**config.mk**
```make
export PLATFORM = asap7
export DESIGN_NAME = acc_tx_port
export DESIGN_NICKNAME = d
export VERILOG_FILES = /design/src/rtl/sap_pkg.sv /design/src/rtl/acc_tx_timer.sv /design/src/rtl/acc_tx_port.sv
export SDC_FILE = /design/constraint.sdc
export NUM_CORES = 1
export LEC_CHECK = 0
export BUFFER_PORTS_ARGS = -buffer_cell BUFx2_ASAP7_75t_R
export CAP_MARGIN = 20
export CELL_PAD_IN_SITES_DETAIL_PLACEMENT = 0
export CELL_PAD_IN_SITES_GLOBAL_PLACEMENT = 1
export CORE_ASPECT_RATIO = 1.5
export CORE_UTILIZATION = 28
export CORNER = TC
export DETAILED_ROUTE_END_ITERATION = 7
export HOLD_SLACK_MARGIN = 12.0
export PLACE_DENSITY = 0.66
export SLEW_MARGIN = 20
export SYNTH_ARGS = -nofsm -noshare
export SYNTH_HDL_FRONTEND = slang
export SYNTH_SLANG_ARGS = --single-unit
```
**constraint.sdc**
```tcl
# times in ps, capacitances in fF
create_clock -name clk -period 265 [get_ports clk]
set_input_delay 53 -clock clk [delete_from_list [all_inputs] [get_ports clk]]
set_output_delay 53 -clock clk [all_outputs]
set_load 2 [all_outputs]
```
**src/rtl/sap_pkg.sv**
```systemverilog
// Shared types and widths for the accumulator transmit port.
package sap_pkg;

  localparam int BYTE_W = 8;
  localparam int WORD_W = 16;
  localparam int TMR_W  = 16;

  typedef enum logic [1:0] {
    IDLE   = 2'd0,
    SEND_A = 2'd1,
    SEND_B = 2'd2
  } tx_state_t;

  function automatic logic [BYTE_W-1:0] first_byte(input logic [WORD_W-1:0] w,
                                                   input logic              msb_first);
    return msb_first ? w[15:8] : w[7:0];
  endfunction

endpackage

```
**src/rtl/acc_tx_timer.sv**
```systemverilog
// Wait-cycle counter for a presented byte; flags the cycle whose increment reaches LIMIT.
module acc_tx_timer
  import sap_pkg::*;
#(
  parameter int unsigned LIMIT = 1
) (
  input  logic clk,
  input  logic rst,
  input  logic i_clear,
  input  logic i_inc,
  output logic o_tc
);

  localparam logic [TMR_W-1:0] LAST = TMR_W'(LIMIT - 1);

  logic [TMR_W-1:0] r_count;

  always_ff @(posedge clk or posedge rst) begin
    if (rst) begin
      r_count <= '0;
    end else if (i_clear) begin
      r_count <= '0;
    end else if (i_inc) begin
      r_count <= r_count + 1'b1;
    end
  end

  // Terminal fires on the edge that would bring the count to LIMIT.
  assign o_tc = i_inc && (r_count == LAST);

endmodule

```
**src/rtl/acc_tx_port.sv**
```systemverilog
// Sources the accumulator to an 8-bit valid/ready device and onto the internal bus.
// Optional tx_parity output enabled by defining ACC_TX_PARITY_EN.
module acc_tx_port
  import sap_pkg::*;
#(
  parameter bit          MSB_FIRST = 1'b1,
  parameter int unsigned TIMEOUT   = 0
) (
  input  logic              clk,
  input  logic              rst,
  input  logic [WORD_W-1:0] aout,
  input  logic              acc_out,
  input  logic              out_start,
  input  logic              out_lower,
  output logic [WORD_W-1:0] bus_out,
  output logic              bus_oe,
  output logic              busy,
  output logic [BYTE_W-1:0] tx_data,
  output logic              tx_valid,
  input  logic              tx_ready,
  output logic              tx_err
`ifdef ACC_TX_PARITY_EN
  ,
  output logic              tx_parity
`endif
);

  tx_state_t         r_state;
  logic [WORD_W-1:0] r_snap;
  logic [BYTE_W-1:0] r_tx_data;
  logic              r_tx_valid;
  logic              r_busy;
  logic              r_tx_err;

  logic              w_hs;
  logic              w_tc;
  logic [BYTE_W-1:0] w_second;
  logic [BYTE_W-1:0] w_data_nxt;

  assign bus_oe  = acc_out;
  assign bus_out = acc_out ? aout : '0;

  assign w_hs     = r_tx_valid && tx_ready;
  assign w_second = MSB_FIRST ? r_snap[7:0] : r_snap[15:8];

  generate
    if (TIMEOUT > 0) begin : g_timer
      acc_tx_timer #(.LIMIT(TIMEOUT)) u_timer (
        .clk     (clk),
        .rst     (rst),
        .i_clear (w_hs || !r_tx_valid),
        .i_inc   (r_tx_valid && !tx_ready),
        .o_tc    (w_tc)
      );
    end else begin : g_no_timer
      assign w_tc = 1'b0;
    end
  endgenerate

  // Next byte on the wire; shared by tx_data and its parity so both update together.
  always_comb begin
    w_data_nxt = r_tx_data;
    case (r_state)
      IDLE: begin
        if (out_start)      w_data_nxt = first_byte(aout, MSB_FIRST);
        else if (out_lower) w_data_nxt = aout[7:0];
      end
      SEND_A: begin
        if (w_hs) w_data_nxt = w_second;
      end
      default: ;
    endcase
  end

  always_ff @(posedge clk or posedge rst) begin
    if (rst) begin
      r_state    <= IDLE;
      r_snap     <= '0;
      r_tx_data  <= '0;
      r_tx_valid <= 1'b0;
      r_busy     <= 1'b0;
      r_tx_err   <= 1'b0;
    end else begin
      r_tx_data <= w_data_nxt;
      case (r_state)
        IDLE: begin
          if (out_start) begin
            r_snap     <= aout;
            r_tx_valid <= 1'b1;
            r_busy     <= 1'b1;
            r_state    <= SEND_A;
          end else if (out_lower) begin
            r_snap     <= {8'h00, aout[7:0]};
            r_tx_valid <= 1'b1;
            r_busy     <= 1'b1;
            r_state    <= SEND_B;
          end
        end
        SEND_A, SEND_B: begin
          if (w_hs) begin
            if (r_state == SEND_A) begin
              r_state <= SEND_B;
            end else begin
              r_tx_valid <= 1'b0;
              r_busy     <= 1'b0;
              r_state    <= IDLE;
            end
          end else if (w_tc) begin
            r_tx_valid <= 1'b0;
            r_busy     <= 1'b0;
            r_tx_err   <= 1'b1;
            r_state    <= IDLE;
          end
        end
        default: r_state <= IDLE;
      endcase
    end
  end

`ifdef ACC_TX_PARITY_EN
  logic r_parity;

  always_ff @(posedge clk or posedge rst) begin
    if (rst) r_parity <= 1'b0;
    else     r_parity <= ^w_data_nxt;
  end

  assign tx_parity = r_parity;
`endif

  assign tx_data  = r_tx_data;
  assign tx_valid = r_tx_valid;
  assign busy     = r_busy;
  assign tx_err   = r_tx_err;

endmodule

```
# After elaboration in Yosys (flattened, before gate mapping)
# Cells that the tools add are included.
[word_totals]
regBits = 19
input_bits = 22
[classes]
eq_ne = 6
n_mux = 17
n_reduce_logical = 10
[ops]
columns = ["cell", "n"]
rows = [
  ["2-to-1 mux 8 bit", 5],
  ["2-to-1 mux 16 bit", 1],
  ["one-hot mux 8 bit (2 select lines)", 1],
  ["2-to-1 mux 2 bit", 4],
  ["inequality test 2 bit, second input constant", 3],
  ["nonzero test 2 bit", 3],
  ["2-to-1 mux 1 bit", 4],
  ["one-hot mux 2 bit (2 select lines)", 1],
  ["AND reduction 2 bit", 2],
  ["AND reduction 4 bit", 1],
  ["inequality test 3 bit, second input constant", 1],
  ["AND reduction 3 bit", 1],
  ["equality test 2 x 1 -> 1 bit, second input constant", 1],
  ["equality test 2 bit, second input constant", 1],
  ["logical NOT 2 bit", 1],
  ["one-hot mux 1 bit (2 select lines)", 1],
  ["OR reduction 2 bit", 1],
  ["logical AND 1 bit", 1],
]

# Depth between registers and ports, before layout
# Gate-level depths: netlist (run 1).
[logic_depth]
depth_word = 4
mapped_depth = 5
depth_no_buf = 4

# Worst setup path after synthesis (run 1)
# Ideal clock, no wire load.
[synth_timing]
path_type = "register to register"
startpoint = "register r_state[0]"
endpoint = "register r_snap[3]"
setup_time_ps = 18.8
arrival_ps = 189.0
t_required_ps = 246.2
setup_slack_ps = 57.2
stages_incl_launch_ff = 6
n_path_buf = 1
period_less_slack_ps = 207.8
cell_sequence = "DFFASRHQNx1 AND2x4 OAI21x1 BUFx6f NAND2x1 OA21x2"
[synth_via]
elab_chain_len = 2
[synth_lines]
columns = ["element", "line", "rtl"]
rows = [
  ["start: declaration", "acc_tx_port.sv:28", "tx_state_t r_state;"],
  ["start signal: assignment", "acc_tx_port.sv:77", "r_state <= IDLE;"],
  ["start signal: assignment", "acc_tx_port.sv:91", "r_state <= SEND_A;"],
  ["start signal: assignment", "acc_tx_port.sv:96", "r_state <= SEND_B;"],
  ["logical NOT 2 bit", "acc_tx_port.sv:85", "case (r_state)"],
  ["AND reduction 2 bit (no source line)", "--", ""],
  ["end signal: assignment", "acc_tx_port.sv:88", "r_snap <= aout;"],
  ["end signal: assignment", "acc_tx_port.sv:93", "r_snap <= {8'h00, aout[7:0]};"],
  ["end: declaration", "acc_tx_port.sv:29", "logic [WORD_W-1:0] r_snap;"],
]
# Every way passes these cells.
# A chain may end at the register's enable or synchronous reset.

# Final worst setup path (run 1)
[layout_timing]
startpoint = "register r_state[0]"
endpoint = "register r_snap[2]"
# The elaborated chain is that of the path after synthesis.

==> results of run 1 <==
cell type report:
type	count	area [um^2]	share of cell area (%)
multi-input cells	94	9.10	37.4
flip-flops and latches	19	7.20	29.6
repair buffers	51	3.76	15.5
well taps	72	2.10	8.64
inverters	22	0.977	4.02
tie cells	20	0.875	3.60
clock buffers	4	0.292	1.20
flip-flops by register name, indices dropped and copies added, names as in the netlist:
signal and flops:
r_snap 8, tx_data 8, r_state 2, busy 1
cell usage after synthesis:
cell	count	share of area [%]
TIEHIx1	1	0.24
AOI21x1	1	0.64
AND2x4	1	0.79
INVx1	21	5.0
NAND2x1	17	8.1
BUFx12f	1	1.4
AO21x1	17	8.1
BUFx6f	1	0.79
OAI21x1	10	6.4
OR3x1	2	0.95
TIELOx1	1	0.24
NAND2x2	1	0.79
BUFx2	8	3.2
DFFASRHQNx1	19	39
OA211x2	1	0.64
INVx2	1	0.32
AO31x2	1	1.3
AND2x2	16	7.6
AND3x1	9	4.3
OA21x2	18	10
cell families (layout without fill, tap and decap cells):
family	count (synthesis)	in the layout	synth area share (%)
AO/OA/AOI/OAI	48	48	27.0
buffers and inverters	32	77	10.7
flip-flops	19	19	39.2
other	2	20	0.477
AND/OR/NAND/NOR	46	46	22.6
per-layer routing:
layer	vias up	global-route usage (%)
M1	573	-
M6	0	0
M5	0	2.81
M3	62	9.86
M2	709	8.85
M7	-	0
M4	28	1.46
critical path, stage by stage (launching register included):
cell         delay (ps)
DFFASRHQNx1          78
AND2x4               26
OAI21x1              52
NAND2x1              28
OA21x2               25
power groups by stage:
stage | registers [mW] | clock network, mW | logic, mW
after CTS | 0.178 | 0.0424 | 0.280
after global routing | 0.181 | 0.0449 | 0.292
final | 0.178 | 0.0414 | 0.276
after floorplan | 0.178 | 0 | 0.233
after global placement | 0.181 | 0 | 0.279
after detailed placement | 0.182 | 0 | 0.279
stage by stage:
stage / worst slack, ps / cells / hold WS (ps) / area, um^2 / power (mW)
6_report: 33.0 / 282 / 26.5 / 24.3 / 0.495
5_1_grt: 23.9 / 282 / 23.6 / 24.3 / 0.518
4_1_cts: 34.4 / 282 / 26.0 / 24.3 / 0.501
3_5_place_dp: 39.5 / 278 / 67.0 / 24.0 / 0.461
3_3_place_gp: 42.4 / 278 / 67.3 / 24.0 / 0.460
2_1_floorplan: 57.2 / 165 / 63.1 / 19.1 / 0.411
final timing paths:
| path | depth (start not counted) | to |
|---|---|---|
| max | 4 | r_snap[2]$_DFFE_PP0P_ |
| max in group asynchronous | 2 | tx_data[6]$_DFFE_PP0P_ |
| min reg2reg | 1 | busy$_DFFE_PP0P_ |
| max reg2reg | 4 | r_snap[2]$_DFFE_PP0P_ |
| min | 2 | r_snap[3]$_DFFE_PP0P_ |
| min in group asynchronous | 2 | tx_data[7]$_DFFE_PP0P_ |
==> summary.md, run 1 <==
| Metric | Value |
|---|---|
| Outcome | `finished clean` |
| FF+latch count, synth | `19` |
| DR iter-0 viols | `34` |
| First-pass GRT wire length | `609 um` |
| HPWL after DPL | `301 um` |
| Crit path launch type | `flop` |
| GPL Wtd Cong | `0.501` |
| CP required | `294 ps` |
| CORE AREA | `63.5 um^2` |
| Cells after Synth | `147` |
| Fin. Hold Viols | `0` |
| Max Clock Freq | `4310 MHz` |
| WL final | `375 um` |
| Crit Path Max Fanout | `17` |
| Synth cell types | `20` |
| DRT antenna net count | `0` |
| Logic pwr share | `55.8%` |
| CP arrival | `261 ps` |
| Synthesis Warnings | `1` |
| DIE AREA | `103 um^2` |
| DIE HEIGHT | `11.9 um` |
| Slew margin rel. | `48.8%` |
| Psw | `0.201 mW` |
| Post-CTS Hold Fix Bufs | `0` |
| CTS clk-pin slew, worst paths | `33 ps` |
| Largest net degree at the start of global routing | `21` |
| Layout area overhead | `32.4%` |
| Root buffer cell | `BUFx2` |
| Post-CTS Setup Repair Bufs | `0` |
| Worst-Margin Slew | `164 ps` |
| RSZ-0062 raised after global routing | `false` |
| Most frequent cells in the layout | `BUFx2, INVx1, DFFASRHQNx1, TIEHIx1, OA21x2` |
| Total GRT Usage | `4.69%` |
| Layout Nets | `233` |
| Chip Width | `8.61 um` |
| Final Max Tran Viols | `0` |
| Sw frac | `40.5%` |
| I/O Buffers | `48` |
| Max Cap Viol | `0` |
| M2 Wirelength | `139 um` |
| Reg power frac | `35.9%` |
| Top sig layer | `M5` |
| Crit. End Element | `flop` |
| Post-Syn Area | `18.4 um^2` |
| Setup TNS | `0 ps` |
| Total gr overflow | `0` |
| I/O pin cnt | `50` |
| TritonCTS clock tree | `built` |
| Origin of the worst setup path | `r_state[0]$_DFFE_PP0P_` |
| Via count | `1372` |
| Max VDD drop | `0.00343 V` |
| Avg Cell Area, Syn | `0.125 um^2` |
| Vias in the first global route | `1453` |
| Period utilisation layout | `87.5%` |
| Antenna diodes | `0` |
| Power Density | `20400 nW/um^2` |
| Drt wl/cell | `1.33 um` |
| DRT Pass-1 Iters | `3` |
| Clock Path Buffers | `2` |
| FILL cells | `357` |
| CTS H-Tree Depth | `1` |
| Critical path class | `reg -> reg` |
| Hold Crit Class | `in -> reg` |
| Clk sinks | `19` |
| Rows | `36` |
| Seq/Total Area, Yosys | `39.2%` |
| M4 wire length | `26 um` |
| Post-CTS Resized | `0` |
| TritonCTS buffer count | `3` |
| Skew-Pair Late Insertion Delay | `46 ps` |
| Ratio of cells with drive above 1 in the final layout | `44.8%` |
| Static leakage | `15.8 nW` |
| Commonest non-fill, non-tap cell in the layout | `BUFx2` |
| Final Skew | `3.83 ps` |
| Power Internal | `0.294 mW` |
| R2R Path Start | `r_state[0]$_DFFE_PP0P_` |
| Initial Utilization | `28.9%` |
| Via density | `4.87` |
| # setup viols final | `0` |
| DRC Markers | `0` |
| M3 WL post-DR | `177 um` |
| Reg2reg setup slack | `33 ps` |
| HP Start | `aout[3]` |
| Tmin final | `232 ps` |
| Clock Power Share | `8.4%` |
| Final core utilization | `38.3%` |
(Power assumes the default switching activity.)
==> inputs of run 2 (changes only) <==
--- a/config.mk
+++ b/config.mk
@@ -6,7 +6,6 @@
 export NUM_CORES = 1
 export LEC_CHECK = 0
 export BUFFER_PORTS_ARGS = -buffer_cell BUFx2_ASAP7_75t_R
-export CAP_MARGIN = 20
 export CELL_PAD_IN_SITES_DETAIL_PLACEMENT = 0
 export CELL_PAD_IN_SITES_GLOBAL_PLACEMENT = 1
 export CORE_ASPECT_RATIO = 1.5
@@ -14,7 +13,7 @@
 export CORNER = TC
 export DETAILED_ROUTE_END_ITERATION = 7
 export HOLD_SLACK_MARGIN = 12.0
-export PLACE_DENSITY = 0.66
+export PLACE_DENSITY_LB_ADDON = 0.1
 export SLEW_MARGIN = 20
 export SYNTH_ARGS = -nofsm -noshare
 export SYNTH_HDL_FRONTEND = slang
==> summary.md, run 2 (synthesis results as in run 1) <==
| Metric | Value |
|---|---|
| Post-CTS Setup Repair Bufs | `0` |
| Skew-Pair Late Insertion Delay | `46 ps` |
| DIE AREA | `103 um^2` |
| Ratio of cells with drive above 1 in the final layout | `44.8%` |
| Tmin final | `231 ps` |
| Total GRT Usage | `4.83%` |
| HPWL after DPL | `309 um` |
| M2 Wirelength | `156 um` |
| DIE HEIGHT | `11.9 um` |
| Critical path class | `reg -> reg` |
| Outcome | `finished clean` |
| Max Clock Freq | `4330 MHz` |
| Root buffer cell | `BUFx2` |
| I/O Buffers | `48` |
| Via density | `5.00` |
| Chip Width | `8.61 um` |
| DRT antenna net count | `0` |
| WL final | `393 um` |
| Via count | `1410` |
| Slowest cell on crit path | `DFFASRHQNx1` |
| Vias in the first global route | `1392` |
| I/O pin cnt | `50` |
| Min Hold Slack | `25.9 ps` |
| Hold Crit Class | `in -> reg` |
| GPL Wtd Cong | `0.538` |
| Clock Path Buffers | `2` |
| Layout Nets | `233` |
| Power Density | `20500 nW/um^2` |
| Period utilisation layout | `87.2%` |
| HP Start | `aout[0]` |
| Post-CTS Hold Fix Bufs | `0` |
| TritonCTS buffer count | `3` |
| Crit-path cells | `AND2x4 -> OAI21x1 -> NAND2x1 -> OA21x2` |
| CORE AREA | `63.5 um^2` |
| Crit-path leading delay family | `compound AO/OA/AOI/OAI gates` |
| Final Max Tran Viols | `0` |
| Pwr Total | `0.497 mW` |
| Origin of the worst setup path | `r_state[0]$_DFFE_PP0P_` |
| Static leakage | `15.8 nW` |
| Post-route cell area | `24.3 um^2` |
| CP arrival | `260 ps` |
| Layout area overhead | `32.4%` |
| Max VDD drop | `0.00298 V` |
| Setup TNS | `0 ps` |
| Fin. Hold Viols | `0` |
| Crit. End Element | `flop` |
| Max Cap Viol | `0` |
| Rows | `36` |
| Crit Path Max Fanout | `17` |
| Slew margin rel. | `48.7%` |
| Initial Utilization | `28.9%` |
| Layout Cells excl Fill | `282` |
| # setup viols final | `0` |
| Final core utilization | `38.3%` |
| CTS H-Tree Depth | `1` |
| Most frequent cells in the layout | `BUFx2, INVx1, DFFASRHQNx1, TIEHIx1, OA21x2` |
| CTS clk-pin slew, worst paths | `34 ps` |
| M4 wire length | `33 um` |
| Clk sinks | `19` |
| Drt wl/cell | `1.39 um` |
| TritonCTS clock tree | `built` |
| Worst setup margin | `34.0 ps` |
| RSZ-0062 raised after global routing | `false` |
| Worst-Margin Slew | `164 ps` |
| DRC Markers | `0` |
| Total gr overflow | `0` |
| R2R Path Start | `r_state[0]$_DFFE_PP0P_` |
| Commonest non-fill, non-tap cell in the layout | `BUFx2` |
| Largest net degree at the start of global routing | `21` |
| CP max stage delay | `78 ps` |
| Post-Place Worst Slack | `38.9 ps` |
| Post-CTS Resized | `0` |
| CP bufs+invs | `0` |
| Placed instance area | `24.0 um^2` |
| DRT Pass-1 Iters | `2` |
| M3 WL post-DR | `178 um` |
| Dpl cells | `278` |
| First-pass GRT wire length | `631 um` |
| Final Skew | `3.98 ps` |
| Antenna diodes | `0` |
| CP required | `294 ps` |
| Crit path launch type | `flop` |
| DR iter-0 viols | `16` |
## run 2: worst paths after layout
path | end | slack [ps] | depth (start not counted)
hold reg to reg | busy$_DFFE_PP0P_ | 66 | 1
setup reg to reg | r_snap[7]$_DFFE_PP0P_ | 34 | 4
min in group asynchronous | tx_data[4]$_DFFE_PP0P_ | 42 | 2
max in group asynchronous | r_snap[4]$_DFFE_PP0P_ | 193 | 2
hold / removal | r_snap[0]$_DFFE_PP0P_ | 26 | 2
setup / recovery | r_snap[7]$_DFFE_PP0P_ | 34 | 4
## run 2: worst reg2reg max path, stage delays in order, from the launching register on
cell and delay (ps):
DFFASRHQNx1 78, AND2x4 26, OAI21x1 53, NAND2x1 32, OA21x2 25
## run 2: routing by layer
metal,share of wire [%],track usage [%],up-vias
M7,0,0,-
M6,0,0,0
M5,6.1,1.96,0
M4,8.4,2.17,27
M3,45,9.76,70
M2,40,9.76,740
M1,-,-,573
## run 2: where the power goes
part	internal (mW)	switching [mW]	leakage, nW
clock network	0.0154	0.0268	0.273
registers	0.148	0.0293	3.43
logic	0.131	0.147	12.1
## run 2: cell type report
cell class                 count  area, um^2
tap                           72        2.10
multi-input combinational     94        9.10
timing repair buffer          51        3.76
inverter                      22       0.977
tie                           20       0.875
clock buffer                   4       0.292
sequential                    19        7.20
fill                         358        39.2
==> inputs of run 3 (changes only) <==
--- a/config.mk
+++ b/config.mk
@@ -6,14 +6,13 @@
 export NUM_CORES = 1
 export LEC_CHECK = 0
 export BUFFER_PORTS_ARGS = -buffer_cell BUFx2_ASAP7_75t_R
-export CELL_PAD_IN_SITES_DETAIL_PLACEMENT = 0
-export CELL_PAD_IN_SITES_GLOBAL_PLACEMENT = 1
+export CAP_MARGIN = 40
 export CORE_ASPECT_RATIO = 1.5
 export CORE_UTILIZATION = 28
 export CORNER = TC
 export DETAILED_ROUTE_END_ITERATION = 7
+export GPL_ROUTABILITY_DRIVEN = 0
 export HOLD_SLACK_MARGIN = 12.0
-export PLACE_DENSITY_LB_ADDON = 0.1
 export SLEW_MARGIN = 20
 export SYNTH_ARGS = -nofsm -noshare
 export SYNTH_HDL_FRONTEND = slang
==> summary.md, run 3 (synthesis results as in run 1) <==
| Metric | Value |
|---|---|
| GR Util M3 | `9.42%` |
| TritonCTS buffer count | `3` |
| Initial Utilization | `28.9%` |
| CTS clk-pin slew, worst paths | `31 ps` |
| Total GRT Usage | `4.39%` |
| CP max stage delay | `77 ps` |
| Crit-path cells | `AND2x4 -> OAI21x1 -> NAND2x1 -> OA21x2` |
| # setup viols final | `0` |
| DRT Pass-1 Iters | `2` |
| DRT antenna net count | `0` |
| Crit path launch type | `flop` |
| DIE HEIGHT | `11.9 um` |
| Clk sinks | `19` |
| Setup TNS | `0 ps` |
| Layout Nets | `233` |
| Slowest cell on crit path | `DFFASRHQNx1` |
| Max Clock Freq | `4370 MHz` |
| DR iter-0 viols | `12` |
| Ratio of cells with drive above 1 in the final layout | `44.8%` |
| Critical path class | `reg -> reg` |
| M4 Track Usage GR | `1.38%` |
| Rows | `36` |
| DRC Markers | `0` |
| WL final | `343 um` |
| Period utilisation layout | `86.4%` |
| Outcome | `finished clean` |
| Vias in the first global route | `1437` |
| Layout Cells excl Fill | `282` |
| Root buffer cell | `BUFx2` |
| CP arrival | `257 ps` |
| Crit Path Max Fanout | `17` |
| Min Hold Slack | `28.3 ps` |
| Largest net degree at the start of global routing | `21` |
| Hold Crit Class | `in -> reg` |
| Post-CTS Setup Repair Bufs | `0` |
| CP required | `293 ps` |
| Most used routing layer | `M3` |
| Max VDD drop | `0.00290 V` |
| First-pass GRT wire length | `596 um` |
| Post-CTS Hold Fix Bufs | `0` |
| Crit. End Element | `flop` |
| Worst-Margin Slew | `155 ps` |
| Skew-Pair Late Insertion Delay | `44 ps` |
| I/O Buffers | `48` |
| Power Density | `20200 nW/um^2` |
| Chip Width | `8.61 um` |
| TritonCTS clock tree | `built` |
| Final Skew | `2.72 ps` |
| Fin. Hold Viols | `0` |
| Max Cap Viol | `0` |
| Layout area overhead | `32.4%` |
| Static leakage | `15.8 nW` |
| HPWL after DPL | `292 um` |
| Total gr overflow | `0` |
| Pwr Total | `0.491 mW` |
| I/O pin cnt | `50` |
| Drt wl/cell | `1.22 um` |
| Final Max Tran Viols | `0` |
| Via count | `1354` |
| FILL cells | `344` |
| DIE AREA | `103 um^2` |
| CTS H-Tree Depth | `1` |
| Post-route cell area | `24.3 um^2` |
| GR Util M2 | `8.53%` |
| Slew margin rel. | `51.7%` |
| CORE AREA | `63.5 um^2` |
| Antenna diodes | `0` |
| Post-CTS Resized | `0` |
| Clock Path Buffers | `2` |
| Commonest non-fill, non-tap cell in the layout | `BUFx2` |
| Dpl cells | `278` |
| Most frequent cells in the layout | `BUFx2, INVx1, DFFASRHQNx1, TIEHIx1, OA21x2` |
| Placed instance area | `24.0 um^2` |
| RSZ-0062 raised after global routing | `false` |
| Via density | `4.80` |
| Tmin final | `229 ps` |
## run 3: cell counts in the layout (fill, tap and decap cells not counted)
No cell type changed its count.
## run 3: layer usage
layer,up-vias,wire (um)
M6,0,0
M7,-,0
M5,0,22
M1,573,-
M2,697,130
M4,22,27
M3,62,164
## run 3: where the power goes
part | internal [mW] | total, mW | switching [mW]
Sequential | 0.148 | 0.178 | 0.0292
Combinational | 0.131 | 0.274 | 0.144
Clock | 0.0154 | 0.0394 | 0.0239
Total | 0.294 | 0.491 | 0.197
## run 3: worst paths after layout
path | cells after the start | start | endpoint | slack, ps
hold reg to reg | 1 | busy$_DFFE_PP0P_ | busy$_DFFE_PP0P_ | 66
max in group asynchronous | 2 | rst | r_state[0]$_DFFE_PP0P_ | 195
min in group asynchronous | 2 | rst | r_snap[7]$_DFFE_PP0P_ | 39
setup / recovery | 4 | r_state[0]$_DFFE_PP0P_ | r_snap[6]$_DFFE_PP0P_ | 36
setup reg to reg | 4 | r_state[0]$_DFFE_PP0P_ | r_snap[6]$_DFFE_PP0P_ | 36
hold / removal | 2 | aout[7] | r_snap[7]$_DFFE_PP0P_ | 28
## run 3: stage by stage
step	utilization (%)	worst slack (ps)
global route	38.3	23.7
global placement	37.8	38.7
floorplan	-	57.2
finish	38.3	36.0
CTS	38.3	36.0
detailed placement	37.8	36.6
## run 3: worst max-delay path: cells and delay by family, from the launching register on
family	cells	cell delay, ps
compound gates	2	76
flops	1	77
simple gates	2	54
## run 3: final cells by class
type,count,area [um^2],share of cell area [%]
Tap cell,72,2.10,8.64
Sequential cell,19,7.20,29.6
Inverter,22,0.977,4.02
Tie cell,20,0.875,3.60
Multi-Input combinational cell,94,9.10,37.4
Clock buffer,4,0.292,1.20
Timing Repair Buffer,51,3.76,15.5
